[src/rtl/mem_bus_pkg.sv]
// ============================================================================
//  Module      : mem_bus_pkg
//  Description : Shared types and constants for the memory bus controller.
//  Revision    : 1.0 - initial release
// ============================================================================
`default_nettype none

package mem_bus_pkg;

    typedef enum logic [2:0] {
        IDLE    = 3'd0,
        SETUP   = 3'd1,
        STROBE  = 3'd2,
        RELEASE = 3'd3,
        DONE    = 3'd4
    } state_t;

    localparam logic MEM_READ  = 1'b1;
    localparam logic MEM_WRITE = 1'b0;

    localparam int DEFAULT_ADDR_W = 16;
    localparam int DEFAULT_DATA_W = 16;

endpackage

`default_nettype wire

[src/rtl/sync_2ff.sv]
// ============================================================================
//  Module      : sync_2ff
//  Description : Two-flop synchroniser for a single asynchronous level.
//  Revision    : 1.0 - initial release
// ============================================================================
`default_nettype none

module sync_2ff (
    input  logic clk,
    input  logic reset,
    input  logic d,
    output logic q
);

    logic r_meta;

    always_ff @(posedge clk) begin
        if (reset) begin
            r_meta <= 1'b0;
            q      <= 1'b0;
        end else begin
            r_meta <= d;
            q      <= r_meta;
        end
    end

endmodule

`default_nettype wire

[src/rtl/mem_bus_ctrl.sv]
// ============================================================================
//  Module      : mem_bus_ctrl
//  Description : CPU-side bus master for an asynchronous EN/RW/MFC memory.
//  Revision    : 1.0 - initial release
// ============================================================================
`default_nettype none

module mem_bus_ctrl
    import mem_bus_pkg::*;
#(
    parameter int ADDR_W  = DEFAULT_ADDR_W,
    parameter int DATA_W  = DEFAULT_DATA_W,
    parameter int TIMEOUT = 64
) (
    input  logic              clk,
    input  logic              reset,
    input  logic              req,
    input  logic              we,
    input  logic [ADDR_W-1:0] cpu_addr,
    input  logic [DATA_W-1:0] cpu_wdata,
    output logic              busy,
    output logic              done,
    output logic              err,
    output logic [DATA_W-1:0] rdata,
    output logic [ADDR_W-1:0] mem_addr,
    output logic [DATA_W-1:0] mem_datain,
    output logic              mem_rw,
    output logic              mem_en,
    input  logic [DATA_W-1:0] mem_dataout,
    input  logic              mem_mfc
);

    localparam int                CNT_W   = $clog2(TIMEOUT);
    localparam logic [CNT_W-1:0]  CNT_MAX = CNT_W'(TIMEOUT - 1);

    state_t           r_state;
    logic [CNT_W-1:0] r_cnt;
    logic             r_err_pending;
    logic             w_mfc_s;

    sync_2ff u_mfc_sync (
        .clk   (clk),
        .reset (reset),
        .d     (mem_mfc),
        .q     (w_mfc_s)
    );

    // All outputs are registered; each state sets up the values seen in the next one.
    always_ff @(posedge clk) begin
        if (reset) begin
            r_state       <= IDLE;
            r_cnt         <= '0;
            r_err_pending <= 1'b0;
            busy          <= 1'b0;
            done          <= 1'b0;
            err           <= 1'b0;
            rdata         <= '0;
            mem_addr      <= '0;
            mem_datain    <= '0;
            mem_rw        <= MEM_READ;
            mem_en        <= 1'b0;
        end else begin
            case (r_state)
                IDLE: begin
                    if (req) begin
                        mem_addr   <= cpu_addr;
                        mem_datain <= cpu_wdata;
                        mem_rw     <= we ? MEM_WRITE : MEM_READ;
                        busy       <= 1'b1;
                        r_cnt      <= '0;
                        r_state    <= SETUP;
                    end
                end

                SETUP: begin
                    mem_en  <= 1'b1;
                    r_cnt   <= '0;
                    r_state <= STROBE;
                end

                STROBE: begin
                    if (w_mfc_s) begin
                        if (mem_rw == MEM_READ) begin
                            rdata <= mem_dataout;
                        end
                        mem_en  <= 1'b0;
                        r_cnt   <= '0;
                        r_state <= RELEASE;
                    end else if (r_cnt == CNT_MAX) begin
                        r_err_pending <= 1'b1;
                        mem_en        <= 1'b0;
                        r_cnt         <= '0;
                        r_state       <= RELEASE;
                    end else begin
                        r_cnt <= r_cnt + 1'b1;
                    end
                end

                RELEASE: begin
                    // Memory drops MFC only after it sees EN fall; wait for that here.
                    if (!w_mfc_s) begin
                        done    <= 1'b1;
                        err     <= r_err_pending;
                        r_state <= DONE;
                    end else if (r_cnt == CNT_MAX) begin
                        r_err_pending <= 1'b1;
                        done          <= 1'b1;
                        err           <= 1'b1;
                        r_state       <= DONE;
                    end else begin
                        r_cnt <= r_cnt + 1'b1;
                    end
                end

                DONE: begin
                    done          <= 1'b0;
                    err           <= 1'b0;
                    busy          <= 1'b0;
                    r_err_pending <= 1'b0;
                    r_cnt         <= '0;
                    r_state       <= IDLE;
                end

                default: begin
                    mem_en  <= 1'b0;
                    busy    <= 1'b0;
                    done    <= 1'b0;
                    err     <= 1'b0;
                    r_state <= IDLE;
                end
            endcase
        end
    end

endmodule

`default_nettype wire
[config.mk]
export PLATFORM = asap7
export DESIGN_NAME = mem_bus_ctrl
export DESIGN_NICKNAME = d
export VERILOG_FILES = /design/src/rtl/mem_bus_pkg.sv /design/src/rtl/sync_2ff.sv /design/src/rtl/mem_bus_ctrl.sv
export SDC_FILE = /design/constraint.sdc
export NUM_CORES = 1
export LEC_CHECK = 0
export BUFFER_PORTS_ARGS = -buffer_cell BUFx2_ASAP7_75t_R
export CORE_MARGIN = 2
export CORE_UTILIZATION = 51
export CORNER = BC
export CTS_CLUSTER_SIZE = 12
export DETAILED_ROUTE_END_ITERATION = 10
export MAX_ROUTING_LAYER = M5
export PLACE_DENSITY = 0.81
export SETUP_SLACK_MARGIN = 40.0
export SLEW_MARGIN = 20
export SYNTH_ARGS = -nofsm -noshare
export SYNTH_HDL_FRONTEND = slang
export SYNTH_HIERARCHICAL = 1
export SYNTH_MINIMUM_KEEP_SIZE = 0
export SYNTH_SLANG_ARGS = --single-unit
[constraint.sdc]
# times in ps, capacitances in fF
create_clock -name clk -period 240 [get_ports clk]
set_clock_uncertainty 5 [all_clocks]
set_input_delay 24 -clock clk [delete_from_list [all_inputs] [get_ports clk]]
set_output_delay 24 -clock clk [all_outputs]
set_load 5 [all_outputs]
Word-level counts from Yosys, hierarchy flattened
Cells that the tools add are included.
W data, S select, Z words.
{"block": "totals", "mem_bits_ro": 0, "reg_bits": 65, "inputBits": 53, "latchBits": 0, "ramBits": 0, "mem_count": 0, "word_cells": 70, "output_inout_bits": 53}
{"block": "op_classes", "muxes": 27, "add_sub_neg": 1, "shifts": 0, "magnitude_cmp": 0, "n_mul": 0, "eq_ne": 11, "div_mod_pow": 0, "bitwise": 3, "n_reduce_logical": 15}
{"cell": "$mux W6", "n": 5}
{"cell": "$pmux W6 S4", "n": 1}
{"cell": "$mux W3", "n": 5}
{"cell": "$pmux W3 S4", "n": 1}
{"cell": "$mux W1", "n": 10}
{"cell": "$reduce_and A3 Y1", "n": 3}
{"cell": "$reduce_or A3 Y1", "n": 3}
{"cell": "$reduce_and A2 Y1", "n": 4}
{"cell": "$add A6 B1 Y6 const B", "n": 1}
{"cell": "$eq A3 B2 Y1 const B", "n": 2}
{"cell": "$eq A6 B6 Y1 const B", "n": 1}
{"cell": "$ne A2 B2 Y1 const B", "n": 3}
{"cell": "$pmux W1 S2", "n": 3}
{"cell": "$pmux W1 S3", "n": 2}
{"cell": "$reduce_and A4 Y1", "n": 1}
{"cell": "$reduce_bool A4 Y1", "n": 1}
{"cell": "$eq A3 B1 Y1 const B", "n": 1}
{"cell": "$eq A3 B3 Y1 const B", "n": 1}
{"cell": "$logic_not A3 Y1", "n": 1}
{"cell": "$ne A3 B2 Y1 const B", "n": 1}
{"cell": "$ne A3 B3 Y1 const B", "n": 1}
{"cell": "$not A1 Y1", "n": 3}
{"cell": "$reduce_bool A3 Y1", "n": 1}
{"cell": "$ne A2 B1 Y1 const B", "n": 1}
{"cell": "$reduce_or A2 Y1", "n": 1}

Logic depth before layout (Yosys ltp)
Gate-level depths: netlist of the first run.
{"block": "depth", "word_depth": 4, "mapped_depth": 7, "mapped_depth_nobuf": 6}

By module
Netlist of the first run, hierarchy kept.
{"module": "mem_bus_ctrl", "area_each_um2": 39.453, "n_inst": 1, "cells_per_inst": 315, "seq_area_each_um2": 18.371}
{"module": "sync_2ff", "area_each_um2": 0.919, "n_inst": 1, "cells_per_inst": 6, "seq_area_each_um2": 0.583}

Least setup slack after synthesis of the first run
OpenSTA, ideal clock, no wires.
{"block": "synth_path", "path_type": "reg2reg", "start": "register r_cnt[1]", "end": "register r_cnt[2]", "stages_incl_launch_ff": 6, "path_buffers": 0, "t_arrival_ps": 171.3, "synth_period_minus_slack_ps": 185.4, "path_slack_ps": 54.6, "required_time_ps": 225.9, "setup_ps": 9.1, "cell_sequence": "DFFHQNx1 > OR4x1 > OR3x2 > OA21x2 > AND4x1 > AO221x2"}
{"block": "synth_between", "elab_chain_len": 4, "elab_cells_between_ends": 9, "cone_classes": "1 x add/sub; 2 x eq/ne; 5 x mux; 1 x reduce/logical"}
{"item": "start: declaration", "line_no": "mem_bus_ctrl.sv:37", "source": "logic [CNT_W-1:0] r_cnt;"}
{"item": "start signal: assignment", "line_no": "mem_bus_ctrl.sv:95", "source": "r_cnt <= r_cnt + 1'b1;"}
{"item": "start signal: assignment", "line_no": "mem_bus_ctrl.sv:111", "source": "r_cnt <= r_cnt + 1'b1;"}
{"item": "$add A6 B1 Y6 or $eq A6 B6 Y1 (tied branches)"}
{"item": "$mux W6 (on tied branches)", "line_no": "mem_bus_ctrl.sv:89, mem_bus_ctrl.sv:105"}
{"item": "$mux W6 (on tied branches)", "line_no": "mem_bus_ctrl.sv:82, mem_bus_ctrl.sv:101"}
{"item": "$pmux W6 S4", "line_no": "mem_bus_ctrl.sv:63", "source": "case (r_state)"}
Parallel ways exist; a longest one is shown, timed or not. The select of a mux whose other input is x is not followed.
A chain may end at the register's enable or synchronous reset.

Final worst setup path of the first run
{"block": "layout_path", "start": "register r_state[1]", "end": "register r_cnt[0]"}
{"block": "layout_between", "elab_chain_len": 4, "elab_cells_between_ends": 12, "cone_classes": "7 x eq/ne; 1 x mux; 4 x reduce/logical"}
{"item": "start: declaration", "line_no": "mem_bus_ctrl.sv:36", "source": "state_t r_state;"}
{"item": "start signal: assignment", "line_no": "mem_bus_ctrl.sv:51", "source": "r_state <= IDLE;"}
{"item": "start signal: assignment", "line_no": "mem_bus_ctrl.sv:71", "source": "r_state <= SETUP;"}
{"item": "start signal: assignment", "line_no": "mem_bus_ctrl.sv:78", "source": "r_state <= STROBE;"}
{"item": "$eq A3 B1 Y1 or $eq A3 B3 Y1 (tied branches)", "line_no": "mem_bus_ctrl.sv:63"}
{"item": "$reduce_or A2 Y1 (no source line)"}
{"item": "$reduce_bool A4 Y1 (no source line)"}
{"item": "$reduce_and A4 Y1 (no source line)"}
Parallel ways exist; a longest one is shown, timed or not.

==> results of run 1 <==
## stage by stage
step | setup WS, ps | hold slack [ps] | utilization | total power, W
after floorplan | 54.57 | 14.21 | - | 0.0007650
after global placement | 47.84 | 28.15 | 0.6403 | 0.0008322
after detailed placement | 45.44 | 28.53 | 0.6403 | 0.0008351
after CTS | 45.37 | 0.8497 | 0.7166 | 0.001192
after global routing | 45.21 | -0.01151 | 0.7419 | 0.001235
final | 49.66 | 2.488 | 0.7419 | 0.001202
## repair_timing
item	4_1_cts	5_1_grt
gates resized for setup	0	4
hold buffers	52	25
hold endpoints to repair	56	25
setup endpoints to repair	0	24
## worst paths after layout
path	startpoint	end	depth (start not counted)
worst min register to register	u_mfc_sync/r_meta$_SDFF_PP0_	u_mfc_sync/q$_SDFF_PP0_	1
worst max-delay path	r_state[1]$_SDFFE_PP0P_	r_cnt[0]$_SDFFE_PP0P_	5
worst min-delay path	cpu_addr[3]	mem_addr[3]$_SDFFE_PP0P_	3
worst max register to register	r_state[1]$_SDFFE_PP0P_	r_cnt[0]$_SDFFE_PP0P_	5
## state kept, by name, summed over array words and instances, names as in the netlist
name and cells:
mem_addr 16, mem_datain 16, rdata 16, r_cnt 6
r_state 3, busy 1, done 1, err 1
mem_en 1, mem_rw 1, r_err_pending 1, u_mfc_sync/q 1
u_mfc_sync/r_meta 1
## report_power, final
group | switching (W) | internal (W)
clock | 0.000152 | 0.000199
sequential | 0.0000212 | 0.000470
combinational | 0.000191 | 0.000169
## metal layers
metal | vias to the layer above | share of wire
M1 | 1423 | -
M2 | 1818 | 0.33
M3 | 234 | 0.47
M4 | 77 | 0.12
M5 | 0 | 0.083
M6 | 0 | 0
M7 | - | 0
## logic make-up after synthesis
group	after synthesis
AOI/OAI and AO/OA	104
buffers and inverters	94
DFF	65
and+or+nand+nor	57
xor gates and xnor gates	1
## worst max-delay path, stage by stage, from the launching register on
cell and delay [ps]:
DFFHQNx2_ASAP7_75t_R 59, INVx1_ASAP7_75t_R 23, AND3x1_ASAP7_75t_R 32, AND3x1_ASAP7_75t_R 27
AND3x1_ASAP7_75t_R 19, OR2x2_ASAP7_75t_R 14
## cells in the mapped netlist
library cell / n
INVx1_ASAP7_75t_R: 69
DFFHQNx1_ASAP7_75t_R: 65
OA211x2_ASAP7_75t_R: 48
AO21x1_ASAP7_75t_R: 39
NAND2x1_ASAP7_75t_R: 22
BUFx2_ASAP7_75t_R: 18
AND3x1_ASAP7_75t_R: 8
OA21x2_ASAP7_75t_R: 8
NOR2x1_ASAP7_75t_R: 7
BUFx3_ASAP7_75t_R: 6
OR3x1_ASAP7_75t_R: 6
OR4x1_ASAP7_75t_R: 4
AND4x1_ASAP7_75t_R: 3
AO32x1_ASAP7_75t_R: 3
AND5x1_ASAP7_75t_R: 2
AOI21x1_ASAP7_75t_R: 2
OR2x2_ASAP7_75t_R: 2
AND2x4_ASAP7_75t_R: 1
AO221x1_ASAP7_75t_R: 1
AO221x2_ASAP7_75t_R: 1
AO22x1_ASAP7_75t_R: 1
AOI221x1_ASAP7_75t_R: 1
INVx2_ASAP7_75t_R: 1
NAND3x1_ASAP7_75t_R: 1
OR3x2_ASAP7_75t_R: 1
XNOR2x2_ASAP7_75t_R: 1
## final cells by class
| type | count | area [um^2] | share of cell area |
|---|---|---|---|
| multi-input cells | 162 | 16.56 | 0.2935 |
| flip-flops and latches | 65 | 19.00 | 0.3367 |
| clock buffers | 14 | 1.866 | 0.03307 |
| clock inverters | 2 | 0.1458 | 0.002584 |
| repair buffers | 188 | 13.91 | 0.2465 |
| inverters | 70 | 3.076 | 0.05452 |
| well taps | 64 | 1.866 | 0.03307 |
==> out/metrics.cfg, run 1 <==
[grt]
grt.overflow.total = 0
grt_use_m2 = 0.1542
grt_use_m4 = 0.02846
via_count_of_the_first_global_routing_pass = 3282
grt_start_max_net_pins = 35
gr-usage-all-layers = 0.09651
globalRoutem3Util = 0.1385
busiest_layer = M2
grt_pass1_wl_um = 1589

[drt]
routed_wirelength_um = 1051
detailed_routed_wire_length_on_m3_um = 499
detail_route.vias_per_cell = 6.287
drt_drc_violations_left = 0
dr_wl_m4_um = 121
wl_per_cell_um = 1.860
drt_initial_violations = 102
route.layer.m2.wl_um = 343
antenna_violating_nets_post_route = 0
via_count = 3552
detail_route.first_pass.iterations = 4

[sta]
final_period_minus_worst_setup_slack_ps = 190.3
finalSetupViolCount = 0
final_hold_fails = 0
finalSetupTns_ps = 0
fmax_mhz = 5254
slew_violations = 0
tightestPinTransition_ps = 62.41
final_min_period_over_clock_period = 0.7931
grt_setup_unrepaired = no
max_slew_margin = 0.8050

[final_layout]
areaGrowthSynthToFinish_pct = 39.76
layout.cells.most_common = BUFx2_ASAP7_75t_R
design.final.nets = 549
commonest_non_fill_non_tap_cells_in_the_layout = 192 x BUFx2_ASAP7_75t_R, 69 x INVx1_ASAP7_75t_R, 62 x DFFHQNx1_ASAP7_75t_R, 48 x OA211x2_ASAP7_75t_R, 39 x AO21x1_ASAP7_75t_R
final_design_area_no_fill_um2 = 56.42
layout-drive-gt1-share = 0.5409
insertedDiodeCount = 0
post_layout_instance_count_excluding_filler_cells = 565
nFillCells = 349

[yosys]
area_fraction_in_compound_gates_after_synthesis = 0.2737
synth-seq-area-share = 0.4695
main_combinational_cell_family_by_area_after_synthesis = compound AO/OA/AOI/OAI gates
postSynthNetCount = 374
synthCells = 321
synth-warning-count = 33
synth.largest_area_cell = DFFHQNx1_ASAP7_75t_R
synth_largest_type_area_fraction = 0.4695
netlist_top_cells_area = DFFHQNx1_ASAP7_75t_R 47%, OA211x2_ASAP7_75t_R 14%, AO21x1_ASAP7_75t_R 8.5%
post_synth_xor_area_fraction = 0.003973
synth_adder_area_share = 0
synth.distinct_cells = 26
syn-mean-instance-area_um2 = 0.1258
post_synth_instance_area_um2 = 40.37
postSynthRegisterBits = 65
yosys.area_share.simple = 0.1311

[cts]
numCtsBuffers = 9
clk_transition_reported_paths_ps = 25
clk-insertion-delay-late_ps = 46
postCtsSetupRepairBufs = 0
cts_tree = built
clock_tree.buffer_depth = 2
ctsRootBufferMaster = BUFx2_ASAP7_75t_R
numClockSinks = 65
number_of_levels_in_the_clock_h_tree = 3

[floorplanning]
start_util = 0.5309
chipHeight_um = 12.90
core_region_area_um2 = 76.05
rows = 32
boundaryPins = 106
die-width_um = 12.90
floorplan.die_area_um2 = 166.3

[placement]
place.detailed.hpwl_um = 702.3
instance_area_after_placement_um2 = 48.70
placedCellCount = 472
numPortBuffers = 105
globalplace.congestion = 0.5681

[critical_path]
capturing_element_type_of_the_critical_path = register
cp_data_required_time_ps = 273
timing.reg2reg.setup_slack_ps = 50
cp_max_fo = 10
worst_setup_path_class = register to register
worst_setup_path_start_kind = register
critPathArrivalTime_ps = 223

[run]
maxCapViolations = 0

[power]
leakage_nw = 33.77
ir_drop_mv = 4.846
p_per_area_nw_per_um2 = 21290

[hold_path]
hold_path.class = primary input to register

[outcome]
status = finished clean

No activity file was read; power rests on OpenSTA's default activity.
==> run 2: changes to the inputs <==
- ABC_AREA: not set -> 1
- CORE_UTILIZATION: 51 -> 52
- clock period: 240 -> 190 ps (I/O delays scaled with it)
==> run 2 against run 1 <==
  * Final cell count grew 17%
  * Clock power rose by 16%
  * Fmax rose by 9.2%
  * Non-clock buffer count rose by 55
  * Sequential power is 37% higher
  * Area after synthesis is 10% higher
  * Count of clock-buffer cells in the layout stayed put
  * Wire length rose by 20%
  * Critical path type unchanged
  * Critical endpoint unchanged
==> out/metrics.cfg, run 2 <==
[yosys]
postSynthRegisterBits = 65  ; unchanged
netlist_top_cells_area = DFFHQNx1_ASAP7_75t_R 43%, OA21x2_ASAP7_75t_R 19%, AOI21x1_ASAP7_75t_R 8.9%  ; was DFFHQNx1_ASAP7_75t_R 47%, OA211x2_ASAP7_75t_R 14%, AO21x1_ASAP7_75t_R 8.5%
yosys-top-cells-count = 83 x INVx1_ASAP7_75t_R, 83 x OA21x2_ASAP7_75t_R, 65 x DFFHQNx1_ASAP7_75t_R, 34 x AOI21x1_ASAP7_75t_R  ; was 69 x INVx1_ASAP7_75t_R, 65 x DFFHQNx1_ASAP7_75t_R, 48 x OA211x2_ASAP7_75t_R, 39 x AO21x1_ASAP7_75t_R, 22 x NAND2x1_ASAP7_75t_R
synth.largest_area_cell = DFFHQNx1_ASAP7_75t_R  ; unchanged
synth-seq-area-share = 0.4266  ; was 0.4695
postSynthNetCount = 407  ; was 374
post_synth_instance_area_um2 = 44.43  ; was 40.37 um^2
syn-mean-instance-area_um2 = 0.1255  ; was 0.1258 um^2
synth.distinct_cells = 28  ; was 26
synth_largest_type_area_fraction = 0.4266  ; was 0.4695
synth-warning-count = 33  ; unchanged
synthFlopType = DFFHQNx1_ASAP7_75t_R  ; unchanged
ys_async_sr_fraction = 0  ; unchanged
synthCells = 354  ; was 321

[sta]
finalSetupViolCount = 0  ; unchanged
final_min_period_over_clock_period = 0.9170  ; was 0.7931
finalSetupTns_ps = 0  ; unchanged
fmax_mhz = 5740  ; was 5254 MHz
final_period_minus_worst_setup_slack_ps = 174.2  ; was 190.3 ps
final_hold_fails = 0  ; unchanged
grt_setup_unrepaired = yes  ; was no
max_slew_margin = 0.8111  ; was 0.8050
tightestPinTransition_ps = 60.46  ; was 62.41 ps
slew_violations = 0  ; unchanged

[final_layout]
commonest_non_fill_non_tap_cells_in_the_layout = 210 x BUFx2_ASAP7_75t_R, 83 x OA21x2_ASAP7_75t_R, 82 x INVx1_ASAP7_75t_R, 62 x DFFHQNx1_ASAP7_75t_R, 34 x AOI21x1_ASAP7_75t_R  ; was 192 x BUFx2_ASAP7_75t_R, 69 x INVx1_ASAP7_75t_R, 62 x DFFHQNx1_ASAP7_75t_R, 48 x OA211x2_ASAP7_75t_R, 39 x AO21x1_ASAP7_75t_R
insertedDiodeCount = 0  ; unchanged
areaGrowthSynthToFinish_pct = 51.00  ; was 39.76%
seqCellArea_um2 = 19.00  ; unchanged
layout.cells.most_common = BUFx2_ASAP7_75t_R  ; unchanged
final_design_area_no_fill_um2 = 67.08  ; was 56.42 um^2
layout-drive-gt1-share = 0.6195  ; was 0.5409
nFillCells = 342  ; was 349
multi_input_gate_area_um2 = 20.25  ; was 16.56 um^2
top_regs = mem_addr: 16 flops, mem_datain: 16 flops, rdata: 16 flops  ; unchanged
design.final.nets = 642  ; was 549

[grt]
via_count_of_the_first_global_routing_pass = 3885  ; was 3,282
grt_use_m4 = 0.04365  ; was 0.02846
gr-usage-all-layers = 0.1098  ; was 0.09651
grt_pass1_wl_um = 1928  ; was 1589 um
grt_start_max_net_pins = 38  ; was 35
grt_use_m2 = 0.1674  ; was 0.1542
grt.overflow.total = 0  ; unchanged
globalRoutem3Util = 0.1701  ; was 0.1385
busiest_layer = M3  ; was M2

[placement]
place.detailed.hpwl_um = 735.3  ; was 702.3 um
instance_area_after_placement_um2 = 54.31  ; was 48.70 um^2
globalplace.congestion = 0.5979  ; was 0.5681
numPortBuffers = 105  ; unchanged

[outcome]
status = finished clean  ; unchanged

[power]
leakage_nw = 43.58  ; was 33.77 nW
p_per_area_nw_per_um2 = 28250  ; was 21,290 nW/um^2
ir_drop_mv = 9.771  ; was 4.846 mV

[critical_path]
capturing_element_type_of_the_critical_path = register  ; unchanged
timing.reg2reg.setup_slack_ps = 16  ; was 50 ps
worst_setup_path_start_kind = register  ; unchanged
critPathArrivalTime_ps = 202  ; was 223 ps
cp_max_fo = 7  ; was 10
worst_setup_path_class = register to register  ; unchanged
regToRegStartpoint = r_state[2]$_SDFFE_PP0P_  ; was r_state[1]$_SDFFE_PP0P_
cp_data_required_time_ps = 218  ; was 273 ps
crit_start = r_state[2]$_SDFFE_PP0P_  ; was r_state[1]$_SDFFE_PP0P_

[floorplanning]
rows = 33  ; was 32
boundaryPins = 106  ; unchanged
core_region_area_um2 = 81.79  ; was 76.05 um^2
start_util = 0.5431  ; was 0.5309
floorplan.die_area_um2 = 175.4  ; was 166.3 um^2
chipHeight_um = 13.24  ; was 12.90 um
die-width_um = 13.24  ; was 12.90 um

[drt]
via_count = 3947  ; was 3,552
routed_wirelength_um = 1264  ; was 1051 um
wl_per_cell_um = 1.915  ; was 1.860 um
drt_initial_violations = 57  ; was 102
detail_route.vias_per_cell = 5.980  ; was 6.287
drt_drc_violations_left = 0  ; unchanged
detail_route.first_pass.iterations = 4  ; unchanged
antenna_violating_nets_post_route = 0  ; unchanged

[cts]
clock_tree.buffer_depth = 2  ; unchanged
numCtsBuffers = 9  ; unchanged
cts_tree = built  ; unchanged
clk-insertion-delay-late_ps = 46  ; about the same
number_of_levels_in_the_clock_h_tree = 3  ; unchanged
clk_transition_reported_paths_ps = 26  ; was 25 ps
ctsRootBufferMaster = BUFx2_ASAP7_75t_R  ; unchanged
numClockSinks = 65  ; unchanged

[run]
maxCapViolations = 0  ; unchanged

[hold_path]
hold_path.class = primary input to register  ; unchanged
start_point_of_the_worst_min_delay_path = mem_dataout[11]  ; was cpu_addr[3]

## run 2: worst paths after layout
path / cells after the start / endpoint
hold reg to reg: 1 / u_mfc_sync/q$_SDFF_PP0_
setup reg to reg: 8 / r_cnt[0]$_SDFFE_PP0P_
hold / removal: 5 / rdata[11]$_SDFFE_PP0P_
setup / recovery: 8 / r_cnt[0]$_SDFFE_PP0P_
## run 2: area by class of cell
type,instances,share of cell area
Clock buffer,14,0.02434
Clock inverter,2,0.002608
Inverter,88,0.05977
Multi-Input combinational cell,182,0.3019
Sequential cell,65,0.2832
Tap cell,66,0.02869
Timing Repair Buffer,243,0.2995
## run 2: what timing repair did
action                                  CTS  global route
endpoints found under the setup margin   62            63
resized for setup                        42             5
hold buffers                             93             2
endpoints found under the hold margin    55             2
setup buffers                             8             7
cloned                                    9             0
pin swaps                                24            14
## run 2: routing by layer
layer,part of all wire,wire (um),up-vias
M1,-,-,1577
M2,0.36,455,2067
M3,0.48,609,252
M4,0.12,152,51
M5,0.037,47,0
M6,0,0,0
M7,0,0,-
## run 2: worst max-delay path, cell delays in order (launching register included)
cell and delay, ps:
DFFHQNx2_ASAP7_75t_R 54, BUFx6f_ASAP7_75t_R 18, NAND2x2_ASAP7_75t_R 8, NOR2x2_ASAP7_75t_R 13, INVx4_ASAP7_75t_R 11, AOI21x1_ASAP7_75t_R 13
BUFx6f_ASAP7_75t_R 18, OAI21x1_ASAP7_75t_R 9, AOI21x1_ASAP7_75t_R 8
## run 2: power by group
part           switching [W]  total (W)  internal, W
registers          0.0000358   0.000674     0.000638
clock network       0.000199   0.000406     0.000207
logic               0.000422   0.000816     0.000393
total               0.000657    0.00190      0.00124
## run 2: kinds of logic (layout without fill, tap and decap cells)
family,after synthesis,in the layout,synth area share
buffers and inverters,107,347,0.1290
xor gates and xnor gates,3,3,0.01083
AOI/OAI and AO/OA,138,138,0.3357
and+or+nand+nor,41,41,0.09780
DFF,65,65,0.4266
## run 2: metrics by stage
| stage | util | hold slack [ps] | setup WS, ps | power (W) | cells |
|---|---|---|---|---|---|
| finish | 0.8201 | 0.9570 | 15.77 | 0.001895 | 660 |
| detailed placement | 0.6640 | 27.39 | 5.698 | 0.001326 | 525 |
| global route | 0.8201 | 0.2402 | 11.17 | 0.001940 | 660 |
| global placement | 0.6640 | 27.44 | 9.092 | 0.001321 | 525 |
| CTS | 0.8089 | 0.4497 | 18.96 | 0.001856 | 651 |
| floorplan | - | 8.523 | 15.40 | 0.001181 | 354 |
